--- config.mk ---
export PLATFORM = ihp-sg13g2
export DESIGN_NAME = work_sender
export DESIGN_NICKNAME = d
export VERILOG_FILES = /design/src/rtl/work_sender_pkg.sv /design/src/rtl/work_sender_uart.sv /design/src/rtl/work_sender.sv
export SDC_FILE = /design/constraint.sdc
export NUM_CORES = 1
export LEC_CHECK = 0
export ABC_CLOCK_PERIOD_IN_PS = 2150
export BUFFER_PORTS_ARGS = -buffer_cell sg13g2_buf_2
export CAP_MARGIN = 10
export CORE_ASPECT_RATIO = 1.2
export CORE_MARGIN = 18
export CORE_UTILIZATION = 35
export DETAILED_ROUTE_END_ITERATION = 10
export PLACE_DENSITY = 0.66
export SETUP_SLACK_MARGIN = 0.1
export SLEW_MARGIN = 15
export SYNTH_ARGS = -nofsm -noshare
export SYNTH_HDL_FRONTEND = slang
export SYNTH_SLANG_ARGS = --single-unit
--- constraint.sdc ---
create_clock -name clk_i -period 2.15 [get_ports clk_i]
set_clock_uncertainty 0.15 [all_clocks]
set_input_delay 0.1075 -clock clk_i [delete_from_list [all_inputs] [get_ports clk_i]]
set_output_delay 0.1075 -clock clk_i [all_outputs]
set_load 0.03 [all_outputs]
--- src/rtl/work_sender_pkg.sv ---
// Shared constants and TX state encoding for the work_sender host-side serial block.
package work_sender_pkg;

    localparam int unsigned WorkBytes  = 76;
    localparam int unsigned NonceBytes = 4;
    localparam int unsigned WorkBits   = WorkBytes * 8;

    typedef enum logic [1:0] {
        StIdle,
        StStart,
        StHold,
        StDrain
    } tx_state_e;

endpackage

--- src/rtl/work_sender_uart.sv ---
// 8N1 UART with independent tx/rx. Carries no reset: every counter runs down to idle on its own,
// so a frame in flight always completes.
module work_sender_uart #(
    parameter int unsigned Clock       = 25000000,
    parameter int unsigned Baud        = 57600,
    parameter int unsigned SamplePoint = 8
) (
    input  logic       clk_i,
    input  logic       rx_i,
    output logic       tx_o,
    input  logic       tx_start_i,
    input  logic [7:0] tx_byte_i,
    output logic       tx_busy_o,
    output logic [7:0] rx_byte_o,
    output logic       rx_data_ready_o,
    output logic       rx_error_o
);

    localparam int unsigned ClksPerBit = Clock / Baud;
    localparam int unsigned DivW       = (ClksPerBit > 1) ? $clog2(ClksPerBit) : 1;
    // SamplePoint is in sixteenths of a bit period.
    localparam int unsigned SampleOffs = ClksPerBit * SamplePoint / 16;
    localparam logic [DivW-1:0] BitReload   = DivW'(ClksPerBit - 1);
    localparam logic [DivW-1:0] StartReload = (SampleOffs > 1) ? DivW'(SampleOffs - 1) : '0;

    logic [3:0]      tx_bits_q, tx_bits_d;
    logic [DivW-1:0] tx_div_q, tx_div_d;
    logic [9:0]      tx_frame_q, tx_frame_d;

    always_comb begin
        tx_bits_d  = tx_bits_q;
        tx_div_d   = tx_div_q;
        tx_frame_d = tx_frame_q;
        if (tx_bits_q == 4'd0) begin
            if (tx_start_i) begin
                tx_frame_d = {1'b1, tx_byte_i, 1'b0};
                tx_bits_d  = 4'd10;
                tx_div_d   = BitReload;
            end
        end else if (tx_div_q == '0) begin
            tx_frame_d = {1'b1, tx_frame_q[9:1]};
            tx_bits_d  = tx_bits_q - 4'd1;
            tx_div_d   = BitReload;
        end else begin
            tx_div_d = tx_div_q - 1'b1;
        end
    end

    always_ff @(posedge clk_i) begin
        tx_bits_q  <= tx_bits_d;
        tx_div_q   <= tx_div_d;
        tx_frame_q <= tx_frame_d;
    end

    assign tx_busy_o = (tx_bits_q != 4'd0);
    assign tx_o      = tx_busy_o ? tx_frame_q[0] : 1'b1;

    logic [1:0]      rx_sync_q;
    logic            rx_prev_q;
    logic            rx_s;
    logic [3:0]      rx_bits_q, rx_bits_d;
    logic [DivW-1:0] rx_div_q, rx_div_d;
    logic [7:0]      rx_shreg_q, rx_shreg_d;
    logic [7:0]      rx_byte_q, rx_byte_d;
    logic            rx_ready_q, rx_ready_d;
    logic            rx_err_q, rx_err_d;

    assign rx_s = rx_sync_q[1];

    always_comb begin
        rx_bits_d  = rx_bits_q;
        rx_div_d   = rx_div_q;
        rx_shreg_d = rx_shreg_q;
        rx_byte_d  = rx_byte_q;
        rx_ready_d = 1'b0;
        rx_err_d   = 1'b0;
        if (rx_bits_q == 4'd0) begin
            if (rx_prev_q && !rx_s) begin
                rx_bits_d = 4'd10;
                rx_div_d  = StartReload;
            end
        end else if (rx_div_q == '0) begin
            rx_div_d  = BitReload;
            rx_bits_d = rx_bits_q - 4'd1;
            if (rx_bits_q == 4'd10) begin
                // Start bit gone high again: glitch, not a frame.
                if (rx_s) rx_bits_d = 4'd0;
            end else if (rx_bits_q == 4'd1) begin
                if (rx_s) begin
                    rx_ready_d = 1'b1;
                    rx_byte_d  = rx_shreg_q;
                end else begin
                    rx_err_d = 1'b1;
                end
            end else begin
                rx_shreg_d = {rx_s, rx_shreg_q[7:1]};
            end
        end else begin
            rx_div_d = rx_div_q - 1'b1;
        end
    end

    always_ff @(posedge clk_i) begin
        rx_sync_q  <= {rx_sync_q[0], rx_i};
        rx_prev_q  <= rx_s;
        rx_bits_q  <= rx_bits_d;
        rx_div_q   <= rx_div_d;
        rx_shreg_q <= rx_shreg_d;
        rx_byte_q  <= rx_byte_d;
        rx_ready_q <= rx_ready_d;
        rx_err_q   <= rx_err_d;
    end

    assign rx_byte_o       = rx_byte_q;
    assign rx_data_ready_o = rx_ready_q;
    assign rx_error_o      = rx_err_q;

endmodule

--- src/rtl/work_sender.sv ---
// Serializes 608-bit work units MSB byte first and gathers returned 4-byte nonces.
// Define NONCE_RESYNC_EN to drop a partial nonce after ResyncCycles of rx silence.
module work_sender
    import work_sender_pkg::*;
#(
    parameter int unsigned Clock       = 25000000,
    parameter int unsigned Baud        = 57600,
    parameter int unsigned SamplePoint = 8
`ifdef NONCE_RESYNC_EN
    ,
    parameter int unsigned ResyncCycles = 43400
`endif
) (
    input  logic                clk_i,
    input  logic                rst_i,
    input  logic                rx_i,
    output logic                tx_o,
    input  logic [WorkBits-1:0] work_i,
    input  logic                work_valid_i,
    output logic                work_ready_o,
    output logic                tx_busy_o,
    output logic [31:0]         nonce_o,
    output logic                nonce_valid_o,
    output logic [7:0]          drop_count_o
);

    logic       tx_start;
    logic [7:0] tx_byte;
    logic       uart_tx_busy;
    logic [7:0] uart_rx_byte;
    logic       uart_rx_ready;
    logic       uart_rx_error;

    work_sender_uart #(
        .Clock       (Clock),
        .Baud        (Baud),
        .SamplePoint (SamplePoint)
    ) u_uart (
        .clk_i           (clk_i),
        .rx_i            (rx_i),
        .tx_o            (tx_o),
        .tx_start_i      (tx_start),
        .tx_byte_i       (tx_byte),
        .tx_busy_o       (uart_tx_busy),
        .rx_byte_o       (uart_rx_byte),
        .rx_data_ready_o (uart_rx_ready),
        .rx_error_o      (uart_rx_error)
    );

    tx_state_e           state_q, state_d;
    logic [WorkBits-1:0] shreg_q, shreg_d;
    logic [6:0]          tx_cnt_q, tx_cnt_d;

    assign tx_byte   = shreg_q[WorkBits-1 -: 8];
    assign tx_busy_o = (state_q != StIdle);

    always_comb begin
        state_d      = state_q;
        shreg_d      = shreg_q;
        tx_cnt_d     = tx_cnt_q;
        tx_start     = 1'b0;
        work_ready_o = 1'b0;
        unique case (state_q)
            StIdle: begin
                work_ready_o = !uart_tx_busy;
                if (work_valid_i && work_ready_o) begin
                    shreg_d  = work_i;
                    tx_cnt_d = '0;
                    state_d  = StStart;
                end
            end
            StStart: begin
                tx_start = 1'b1;
                shreg_d  = {shreg_q[WorkBits-9:0], 8'h00};
                state_d  = StHold;
            end
            // The uart raises its busy flag one cycle after tx_start.
            StHold: state_d = StDrain;
            StDrain: begin
                if (!uart_tx_busy) begin
                    tx_cnt_d = tx_cnt_q + 7'd1;
                    state_d  = (tx_cnt_d == 7'(WorkBytes)) ? StIdle : StStart;
                end
            end
            default: state_d = StIdle;
        endcase
    end

    always_ff @(posedge clk_i) begin
        if (rst_i) begin
            state_q  <= StIdle;
            tx_cnt_q <= '0;
        end else begin
            state_q  <= state_d;
            tx_cnt_q <= tx_cnt_d;
        end
        shreg_q <= shreg_d;
    end

    logic [1:0]  rx_cnt_q, rx_cnt_d;
    logic [23:0] nshreg_q, nshreg_d;
    logic [31:0] nonce_q, nonce_d;
    logic        nonce_valid_q, nonce_valid_d;
    logic [7:0]  drop_q, drop_d;
    logic        drop_inc;

`ifdef NONCE_RESYNC_EN
    localparam int unsigned GapW = $clog2(ResyncCycles + 1);
    logic [GapW-1:0] gap_q, gap_d;
`endif

    always_comb begin
        rx_cnt_d      = rx_cnt_q;
        nshreg_d      = nshreg_q;
        nonce_d       = nonce_q;
        nonce_valid_d = 1'b0;
        drop_d        = drop_q;
        drop_inc      = 1'b0;
`ifdef NONCE_RESYNC_EN
        gap_d         = '0;
`endif
        if (uart_rx_error) begin
            rx_cnt_d = '0;
            drop_inc = (rx_cnt_q != 2'd0);
        end else if (uart_rx_ready) begin
            nshreg_d = {nshreg_q[15:0], uart_rx_byte};
            rx_cnt_d = rx_cnt_q + 2'd1;
            if (rx_cnt_q == 2'(NonceBytes - 1)) begin
                nonce_d       = {nshreg_q, uart_rx_byte};
                nonce_valid_d = 1'b1;
            end
        end
`ifdef NONCE_RESYNC_EN
        else if (rx_cnt_q != 2'd0) begin
            if (gap_q == GapW'(ResyncCycles)) begin
                rx_cnt_d = '0;
                drop_inc = 1'b1;
            end else begin
                gap_d = gap_q + 1'b1;
            end
        end
`endif
        if (drop_inc && drop_q != 8'hff) drop_d = drop_q + 8'd1;
    end

    always_ff @(posedge clk_i) begin
        if (rst_i) begin
            rx_cnt_q      <= '0;
            nshreg_q      <= '0;
            nonce_q       <= '0;
            nonce_valid_q <= 1'b0;
            drop_q        <= '0;
`ifdef NONCE_RESYNC_EN
            gap_q         <= '0;
`endif
        end else begin
            rx_cnt_q      <= rx_cnt_d;
            nshreg_q      <= nshreg_d;
            nonce_q       <= nonce_d;
            nonce_valid_q <= nonce_valid_d;
            drop_q        <= drop_d;
`ifdef NONCE_RESYNC_EN
            gap_q         <= gap_d;
`endif
        end
    end

    assign nonce_o       = nonce_q;
    assign nonce_valid_o = nonce_valid_q;
    assign drop_count_o  = drop_q;

endmodule
# Word level (Yosys, flattened, before mapping)

Index checks and enable logic that the tools add are counted.

Bits in registers: 741
Input port bits: 612
Output and inout bits: 44
Word-level logic and storage cells: 106

Add/subtract/negate cells: 7
Equality and inequality tests: 12
Multiplexer cells: 33
Bitwise operators: 6
Reduce and logical (&&, ||, !) cells: 29

Operators by type and width:

| cell                                              | count |
|---|---|
| one-hot mux 608 bit (2 select lines)              | 1 |
| two-way mux 608 bit                               | 1 |
| two-way mux 9 bit                                 | 6 |
| two-way mux 4 bit                                 | 8 |
| two-way mux 10 bit                                | 3 |
| zero test 9 bit                                   | 2 |
| subtractor 9 x 1 -> 9 bit (second input constant) | 2 |
| two-way mux 7 bit                                 | 2 |
| one-hot mux 7 bit (2 select lines)                | 1 |
| nonzero test 2 bit                                | 6 |
| AND reduction 2 bit                               | 5 |
| adder 8 x 1 -> 8 bit (second input constant)      | 1 |
| zero test 4 bit                                   | 2 |
| two-way mux 1 bit                                 | 8 |
| != test 2 bit (second input constant)             | 4 |
| != test 8 bit (second input constant)             | 1 |
| one-hot mux 2 bit (4 select lines)                | 1 |
| subtractor 4 x 1 -> 4 bit (second input constant) | 2 |
| adder 7 x 1 -> 7 bit (second input constant)      | 1 |
| equality test 7 bit (second input constant)       | 1 |
| equality test 2 bit (second input constant)       | 3 |
| NOT 1 bit                                         | 6 |
| AND reduction 3 bit                               | 2 |
| AND reduction 5 bit                               | 1 |
| 13 further kinds                                  | 17 |

# Depth between registers and ports, before layout

Gate-level depths: netlist of the first run.

Depth in word-level cells: 5
Gate-level depth with buffers: 11
Mapped depth without buffers: 5

# Hierarchy

From an unflattened synthesis of the first run, not the netlist that was laid out.

Cell total of the unflattened synthesis: 3929
Area total of the unflattened synthesis: 68396.9 um^2

Modules (own cells, without submodules):

| module           | times used | cells an instance | area each (um^2) |
|---|---|---|---|
| work_sender      | 1          | 3689              | 63692.3 |
| work_sender_uart | 1          | 240               | 4704.7 |

# Least setup slack after synthesis of the first run

No wires, ideal clock.

Path type: register to register
From: reg u_uart.rx_div_q[0]
To: reg u_uart.rx_shreg_q[7]
Library setup time: 122 ps
Arrival: 1198 ps
Data required time: 1878 ps
Slack: 680 ps
Cell stages (with the launch flop): 10
Buffers on the path: 4
Period minus slack after synthesis: 1470 ps
Cells stage by stage: dfrbpq_1 -> buf_8 -> or4_1 -> buf_4 -> nor4_2 -> nand2_2 -> buf_4 -> nor2_2 -> buf_8 -> mux2_1

Word-level cells in the longest chain between the ends: 2

RTL lines:

| element                              | RTL line                | text |
|---|---|---|
| start, declared                      | work_sender_uart.sv:62  | `logic [DivW-1:0] rx_div_q, rx_div_d;` |
| start signal, assigned               | work_sender_uart.sv:107 | `rx_div_q <= rx_div_d;` |
| zero test 9 bit                      | work_sender_uart.sv:82  | `end else if (rx_div_q == '0) begin` |
| AND reduction 4 bit (no source line) | n/a                     |  |
| end signal, assigned                 | work_sender_uart.sv:108 | `rx_shreg_q <= rx_shreg_d;` |
| end, declared                        | work_sender_uart.sv:63  | `logic [7:0] rx_shreg_q, rx_shreg_d;` |

Every way passes these cells.
A chain may end at the register's enable or synchronous reset.

# Final worst setup path of the first run

From: reg u_uart.tx_bits_q[0]
To: reg shreg_q[444]

Word-level cells in the longest chain between the ends: 5

RTL lines:

| element                              | RTL line               | text |
|---|---|---|
| start, declared                      | work_sender_uart.sv:26 | `logic [3:0] tx_bits_q, tx_bits_d;` |
| start signal, assigned               | work_sender_uart.sv:50 | `tx_bits_q <= tx_bits_d;` |
| nonzero test 4 bit                   | work_sender_uart.sv:55 | `assign tx_busy_o = (tx_bits_q != 4'd0);` |
| zero test 1 bit                      | n/a                    |  |
| logical AND 1 bit                    | work_sender.sv:66      | `if (work_valid_i && work_ready_o) begin` |
| != test 2 bit (no source line)       | n/a                    |  |
| AND reduction 2 bit (no source line) | n/a                    |  |
| end signal, assigned                 | work_sender.sv:97      | `shreg_q <= shreg_d;` |
| end, declared                        | work_sender.sv:51      | `logic [WorkBits-1:0] shreg_q, shreg_d;` |

Every way passes these cells.

==> flow_summary.yaml, run 1 <==
cts:
  cts_max_level: 4
  cts.root.buffer_cell: "sg13g2_buf_16"
  clk_pin_slew_worst_paths_ps: 30
  clk_latency_ps: 350
  cts_setup_buffers: 0
  cts-root-to-sink-buffers: 3
  numCtsBuffers: 110
  tritoncts_num_sinks: 740
  cts_tree: "done"
place:
  dp.final_hpwl_um: 127000
  routabilityCongestion: 0.621
  port_buffers: 655
cells_and_area:
  fin_nets: 6825
  final_util_pct: 49.7
  drive_gt1_share_pct: 13.5
  area_growth_syn_to_layout_pct: 41.1
routing:
  ant_nets: 0
  detail_route.drc_violations: 0
  metal3_length_um: 70300
  wl_metal4_um: 14900
  drtPass1Iterations: 5
  wl_metal2_um: 91500
  viasPerCell: 5.62
  initialDrtViolationCount: 2350
  wl_per_cell_um: 28.4
  routed-via-count: 34900
  finalWirelength_um: 177000
outcome:
  run_status: "complete, but fails checks"
  violated_checks: "fanout limit"
sta:
  drv_fanout: 1
  timing.setup.tns_ps: 0
  setup_viol: 0
  fmaxAchievable_mhz: 540
  count_of_endpoints_failing_hold_in_the_final_timing_report: 0
  slew-limit-headroom_pct: 83.4
  finalMaxSlewViolations: 0
  min_period_over_period_pct: 86.1
  rsz_0062_raised_after_global_routing: "false"
  max_slew.worst_pin.slew_ps: 415
  period_needed_ps: 1850
run:
  max_cap_viol_count: 0
grt:
  antenna_violations_before_repair: 1
  grt_overflow: 0
  grt_pass1_vias: 34600
  grt_pass1_wl_um: 258000
  global_route.usage.total_pct: 10.2
  grt_start_max_net_pins: 17
power:
  static-leakage-power_uw: 6.53
  power.density_cell_area_nw_per_um2: 539
  vdd_drop_max_mv: 14.5
setup_path:
  critical_path.startpoint: "u_uart.tx_bits_q[0]"
  cp_data_required_time_ps: 2190
  critPathCaptureType: "register"
  crit_fanout: 8
  r2r_start: "u_uart.tx_bits_q[0]"
  worst_ep_arrival_time_ps: 1890
  worst-setup-path-type: "reg2reg"
  worst_setup_path_start_kind: "register"
yosys:
  synth.ff_latch_count: 740
  postSynthCellCount: 3947
  synthMostInstantiatedCell: "sg13g2_dfrbpq_1"
  synth-seq-area-share_pct: 55.9
  synth_top_cell_by_area: "sg13g2_dfrbpq_1"
  yosysWarningCount: 1
  ys_top_cells_by_count: "sg13g2_dfrbpq_1 (740), sg13g2_nand2_1 (739), sg13g2_a21oi_1 (679)"
  postSynthAreaPerCell_um2: 16.4
  most_area_consuming_cells_after_synthesis: "sg13g2_dfrbpq_1 (56%), sg13g2_a21oi_1 (9.5%), sg13g2_o21ai_1 (8.9%)"
  synth_flop_cell: "sg13g2_dfrbpq_1"
  synth_top_area_share_pct: 55.9
  netlist-cell-type-count: 32
  post_synthesis_cell_area_um2: 64800
min_path:
  worstHoldPathType: "reg2reg"
  timing.hold.worst.start: "u_uart.rx_sync_q[0]"
floorplan:
  die_width_um: 429
  tapcell.inserted: 0
  design.core.area_um2: 184000
  initial_cell_density_of_the_core_pct: 35.2
  die_area_um2: 218000
  boundaryPins: 656
  chipHeight_um: 508
  num_rows: 124
==> power breakdown <==
part	total, uW	internal [uW]	switching, uW
Sequential	28200	26300	1870
Clock	11800	7630	4170
Combinational	9290	3900	5390
==> flip-flops by register name, summed over array words and instances, names as in the netlist, 9 cells and up <==
signal and count:
nshreg_q 24, u_uart.rx_div_q 9, nonce_o 32, u_uart.tx_div_q 9
shreg_q 608, u_uart.tx_frame_q 9
==> metrics by stage <==
stage                     setup slack (ps)  hold slack, ps  total power [uW]  instances  area, um2
final                                  299            49.9             49300       6216      91500
after global routing                   159            59.2             51500       6216      91500
after CTS                              254            8.34             49200       6214      91500
after detailed placement               242            43.5             36600       5489      76300
after global placement                 297            48.4             36200       5487      76300
after floorplan                        680           -10.3             34000       4686      70200
==> area by class of cell <==
type                    instances  area, um2
diodes                          1       5.44
clock buffers                 113       5130
clock inverters                 1       10.9
fillers                     10100      92600
inverters                      21        116
multi-input cells            2842      24700
flip-flops and latches        740      36300
tie cells                     740       5370
repair buffers               1758      19900
==> what timing repair did <==
action,CTS,global route
hold buffers,611,1
endpoints found under the setup margin,0,7
gates resized for setup,0,2
hold endpoints to repair,655,1
==> path summary, 6_finish.rpt <==
kind / slack [ps] / to / depth (start not counted)
setup reg to reg: 300 / shreg_q[444] / 8
hold reg to reg: 50 / u_uart.rx_sync_q[1] / 0
hold / removal: 50 / u_uart.rx_sync_q[1] / 0
setup / recovery: 300 / shreg_q[444] / 8
==> worst max-delay path: stages (launching register included) <==
cell and delay, ps:
sg13g2_dfrbpq_1 230, sg13g2_nor4_2 190, sg13g2_a21oi_1 90, sg13g2_or2_2 230, sg13g2_buf_4 160, sg13g2_buf_4 130, sg13g2_buf_1 140, sg13g2_buf_1 170
sg13g2_o21ai_1 190
==> metal layers <==
| layer | up-vias | share of wire (%) | global-route usage, % |
|---|---|---|---|
| Metal1 | 17600 | - | - |
| Metal2 | 15900 | 52 | 25.8 |
| Metal3 | 1433 | 40 | 14.6 |
| Metal4 | 10 | 8.5 | 1.79 |
| Metal5 | - | 0.011 | 0 |
==> cells by family (layout without fill, tap and decap cells) <==
logic type,after synthesis,in the layout,synth area share [%]
flops,740,740,55.9
other cells,1,741,0.0112
simple gates,1479,1479,18.6
xor+xnor,8,8,0.179
compound gates,1335,1335,18.7
buf+inv,364,1893,5.97
mux,20,20,0.560
==> cell usage in the layout (no fill, tap or decap), types with 6 or more instances in the layout <==
cell type and count:
sg13g2_inv_1 20, sg13g2_nor2b_1 9, sg13g2_tiehi 740, sg13g2_nand3_1 10
sg13g2_dfrbpq_1 740, sg13g2_buf_1 430, sg13g2_o21ai_1 639, sg13g2_buf_8 10
sg13g2_buf_4 16, sg13g2_nor2_1 52, sg13g2_buf_16 114, sg13g2_buf_2 689
sg13g2_a21oi_1 679, sg13g2_nand2b_1 6, sg13g2_and2_1 608, sg13g2_nand2_1 739
sg13g2_nand4_1 6, sg13g2_mux2_1 20, sg13g2_a22oi_1 11, sg13g2_a21o_1 6
sg13g2_nor3_1 26, sg13g2_dlygate4sd3_1 612
Note: power is estimated with default switching activity, not from simulation.
==> run 2: changes to the inputs <==
PLACE_DENSITY = 0.65   (was 0.66)
SYNTH_HIERARCHICAL = 1   (was unset)
==> flow_summary.yaml, run 2 <==
outcome:
  run_status: "complete, but fails checks"
  violated_checks: "fanout limit"
place:
  post-place-cells: 5498
  routabilityCongestion: 0.636
  postPlaceCellArea_um2: 76400
  port_buffers: 655
  dp.final_hpwl_um: 127000
cells_and_area:
  largest_reg_flops: 608
  area_growth_syn_to_layout_pct: 33.8
  finish.cell_count_without_fillers: 6225
  most-common-layout-cells: "sg13g2_dfrbpq_1 (740), sg13g2_tiehi (740), sg13g2_nand2_1 (731)"
  finalInstanceArea_um2: 91500
  fin_nets: 6834
  regMostFlops: "shreg_q"
  drive_gt1_share_pct: 13.1
power:
  p_seq_share_pct: 54.9
  clock_power_share_pct: 22.8
  static-leakage-power_uw: 7.11
  sw_ratio_pct: 25.0
  power.density_cell_area_nw_per_um2: 567
  vdd_drop_max_mv: 39.8
  combinational_fraction_of_design_power_pct: 22.3
  internal_power_uw: 38900
  p_total_uw: 51900
  p_sw_uw: 13000
sta:
  setup_viol: 0
  min_period_over_period_pct: 88.2
  rsz_0062_raised_after_global_routing: "false"
  max_slew.worst_pin.slew_ps: 338
  count_of_endpoints_failing_hold_in_the_final_timing_report: 0
  timing.setup.tns_ps: 0
  finalMaxSlewViolations: 0
  fmaxAchievable_mhz: 527
  drv_fanout: 1
  period_needed_ps: 1900
  slew-limit-headroom_pct: 86.5
floorplan:
  tapcell.inserted: 0
  die_area_um2: 229000
  boundaryPins: 656
  initial_cell_density_of_the_core_pct: 35.3
  design.core.area_um2: 194000
  die_width_um: 440
  chipHeight_um: 520
  num_rows: 127
routing:
  detail_route.drc_violations: 0
  finalWirelength_um: 174000
  routed-via-count: 34000
  top_signal_layer_used: "Metal5"
  metal3_length_um: 80600
  drtPass1Iterations: 5
  wl_metal2_um: 86000
  initialDrtViolationCount: 2094
  viasPerCell: 5.46
  wl_per_cell_um: 28.0
  ant_nets: 0
  wl_metal4_um: 7500
setup_path:
  cp_data_required_time_ps: 2210
  cp.buffers_inverters: 7
  critical_r2r_capture: "shreg_q[595]"
  crit_fanout: 8
  r2r_start: "u_uart/tx_bits_q[0]"
  worst_ep_arrival_time_ps: 1960
  critPathCaptureType: "register"
  worst_setup_path_start_kind: "register"
  critPathSlowestCell: "sg13g2_nor4_2"
  timing.critical_path.max_delay_family: "buffers and inverters"
  worstPathCellList: "nor4_2 > inv_4 > nor2b_2 > o21ai_1 > buf_8 > buf_2 > buf_8 > buf_1 > buf_1 > buf_2 > o21ai_1"
  ff2ff_path_depth: 11
  worstSetupPathDepth: 11
  rrSetupSlack_ps: 250
  worst-setup-path-type: "reg2reg"
  cpPeakStageDelay_ps: 240
cts:
  cts-root-to-sink-buffers: 3
  ctsResizeCount: 0
  cts_max_level: 4
  clk_pin_slew_worst_paths_ps: 30
  cts.root.buffer_cell: "sg13g2_buf_16"
  cts_setup_buffers: 0
  numCtsBuffers: 110
  clk_latency_ps: 360
  hold_buffers_post_cts: 612
  tritoncts_num_sinks: 740
  cts_tree: "done"
yosys:
  ys_top_cells_by_count: "sg13g2_dfrbpq_1 (740), sg13g2_nand2_1 (731), sg13g2_a21oi_1 (683)"
  netlist-cell-type-count: 38
  synthMostInstantiatedCell: "sg13g2_dfrbpq_1"
  postSynthAreaPerCell_um2: 17.4
  yosysWarningCount: 4
  most_area_consuming_cells_after_synthesis: "sg13g2_dfrbpq_1 (53%), sg13g2_a21oi_1 (9.1%), sg13g2_o21ai_1 (8.2%)"
  post_synthesis_cell_area_um2: 68400
  synth_top_cell_by_area: "sg13g2_dfrbpq_1"
  postSynthCellCount: 3929
  synth-seq-area-share_pct: 53.0
  synth_flop_cell: "sg13g2_dfrbpq_1"
  synth_top_area_share_pct: 53.0
  synth.ff_latch_count: 740
run:
  max_cap_viol_count: 0
min_path:
  worstHoldPathType: "reg2reg"
  holdPathStages: 0
  hold-path-endpoint: "u_uart/rx_sync_q[1]"
  timing.hold.worst.start: "u_uart/rx_sync_q[0]"
grt:
  grt_start_max_net_pins: 17
  grt_pass1_vias: 35000
  grt_pass1_wl_um: 257000
  global_route.usage.total_pct: 9.59
  grt_overflow: 0
  antenna_violations_before_repair: 1
==> run 2: cell count changes after synthesis, moves of 5 or more <==
cell,previous run,this run
sg13g2_a221oi_1,0,8
sg13g2_and4_1,0,5
sg13g2_buf_1,121,20
sg13g2_buf_16,0,59
sg13g2_buf_2,80,69
sg13g2_buf_4,132,54
sg13g2_buf_8,10,125
sg13g2_inv_1,20,31
sg13g2_nand2_1,739,731
sg13g2_nor2_1,52,43
sg13g2_nor3_1,26,14
sg13g2_o21ai_1,639,619
==> run 2: worst max path at each step <==
stage,from,to
4_1_cts,u_uart/tx_bits_q[0],shreg_q[598]
2_1_floorplan,u_uart/tx_bits_q[0],shreg_q[107]
3_5_place_dp,u_uart/tx_bits_q[0],shreg_q[598]
5_1_grt,u_uart/tx_bits_q[0],shreg_q[595]
6_report,u_uart/tx_bits_q[0],shreg_q[595]
3_3_place_gp,state_q[0],shreg_q[313]
==> run 2: area by class of cell <==
type | instances | area [um2]
Tie cell | 740 | 5370
Inverter | 34 | 198
Multi-Input combinational cell | 2826 | 24800
Fill cell | 10900 | 102000
Antenna cell | 1 | 5.44
Clock buffer | 113 | 5130
Sequential cell | 740 | 36300
Clock inverter | 1 | 10.9
Timing Repair Buffer | 1770 | 19800
==> run 2: cell families (layout without fill, tap and decap cells) <==
kind of cell,Yosys count,in the layout,synth area share [%]
AO/OA/AOI/OAI,1327,1327,17.7
XOR/XNOR,8,8,0.170
buffers and inverters,361,1918,10.8
flip-flops,740,740,53.0
multiplexers,23,23,0.610
other,2,741,0.0212
AND/OR/NAND/NOR,1468,1468,17.7
==> run 2: layer usage <==
layer   global-route usage [%]  up-vias
Metal5                       0        -
Metal4                   0.645       16
Metal1                       -    17600
Metal3                    15.9      935
Metal2                    22.4    15400
==> run 2: worst register-to-register path, stage delays in order, from the launching register on <==
cell and delay [ps]:
sg13g2_dfrbpq_1 220, sg13g2_nor4_2 240, sg13g2_inv_4 50, sg13g2_nor2b_2 80, sg13g2_o21ai_1 120, sg13g2_buf_8 120, sg13g2_buf_2 120, sg13g2_buf_8 90
sg13g2_buf_1 140, sg13g2_buf_1 160, sg13g2_buf_2 140, sg13g2_o21ai_1 120
==> run 2: through the flow <==
step | hold slack (ps) | utilization (%) | setup slack, ps
floorplan | -10.3 | - | 588
global placement | 34.5 | 39.5 | 358
detailed placement | 37.9 | 39.5 | 254
CTS | 45.2 | 47.3 | 257
global route | 47.6 | 47.3 | 141
finish | 42.7 | 47.3 | 253
==> run 2: power groups by stage <==
| stage | clock network [uW] | registers [uW] | logic, uW |
|---|---|---|---|
| after floorplan | 0 | 27900 | 10500 |
| after CTS | 12000 | 28500 | 11300 |
| final | 11800 | 28500 | 11600 |
| after global placement | 0 | 28500 | 10200 |
| after global routing | 12400 | 28900 | 13000 |
| after detailed placement | 0 | 28600 | 10500 |
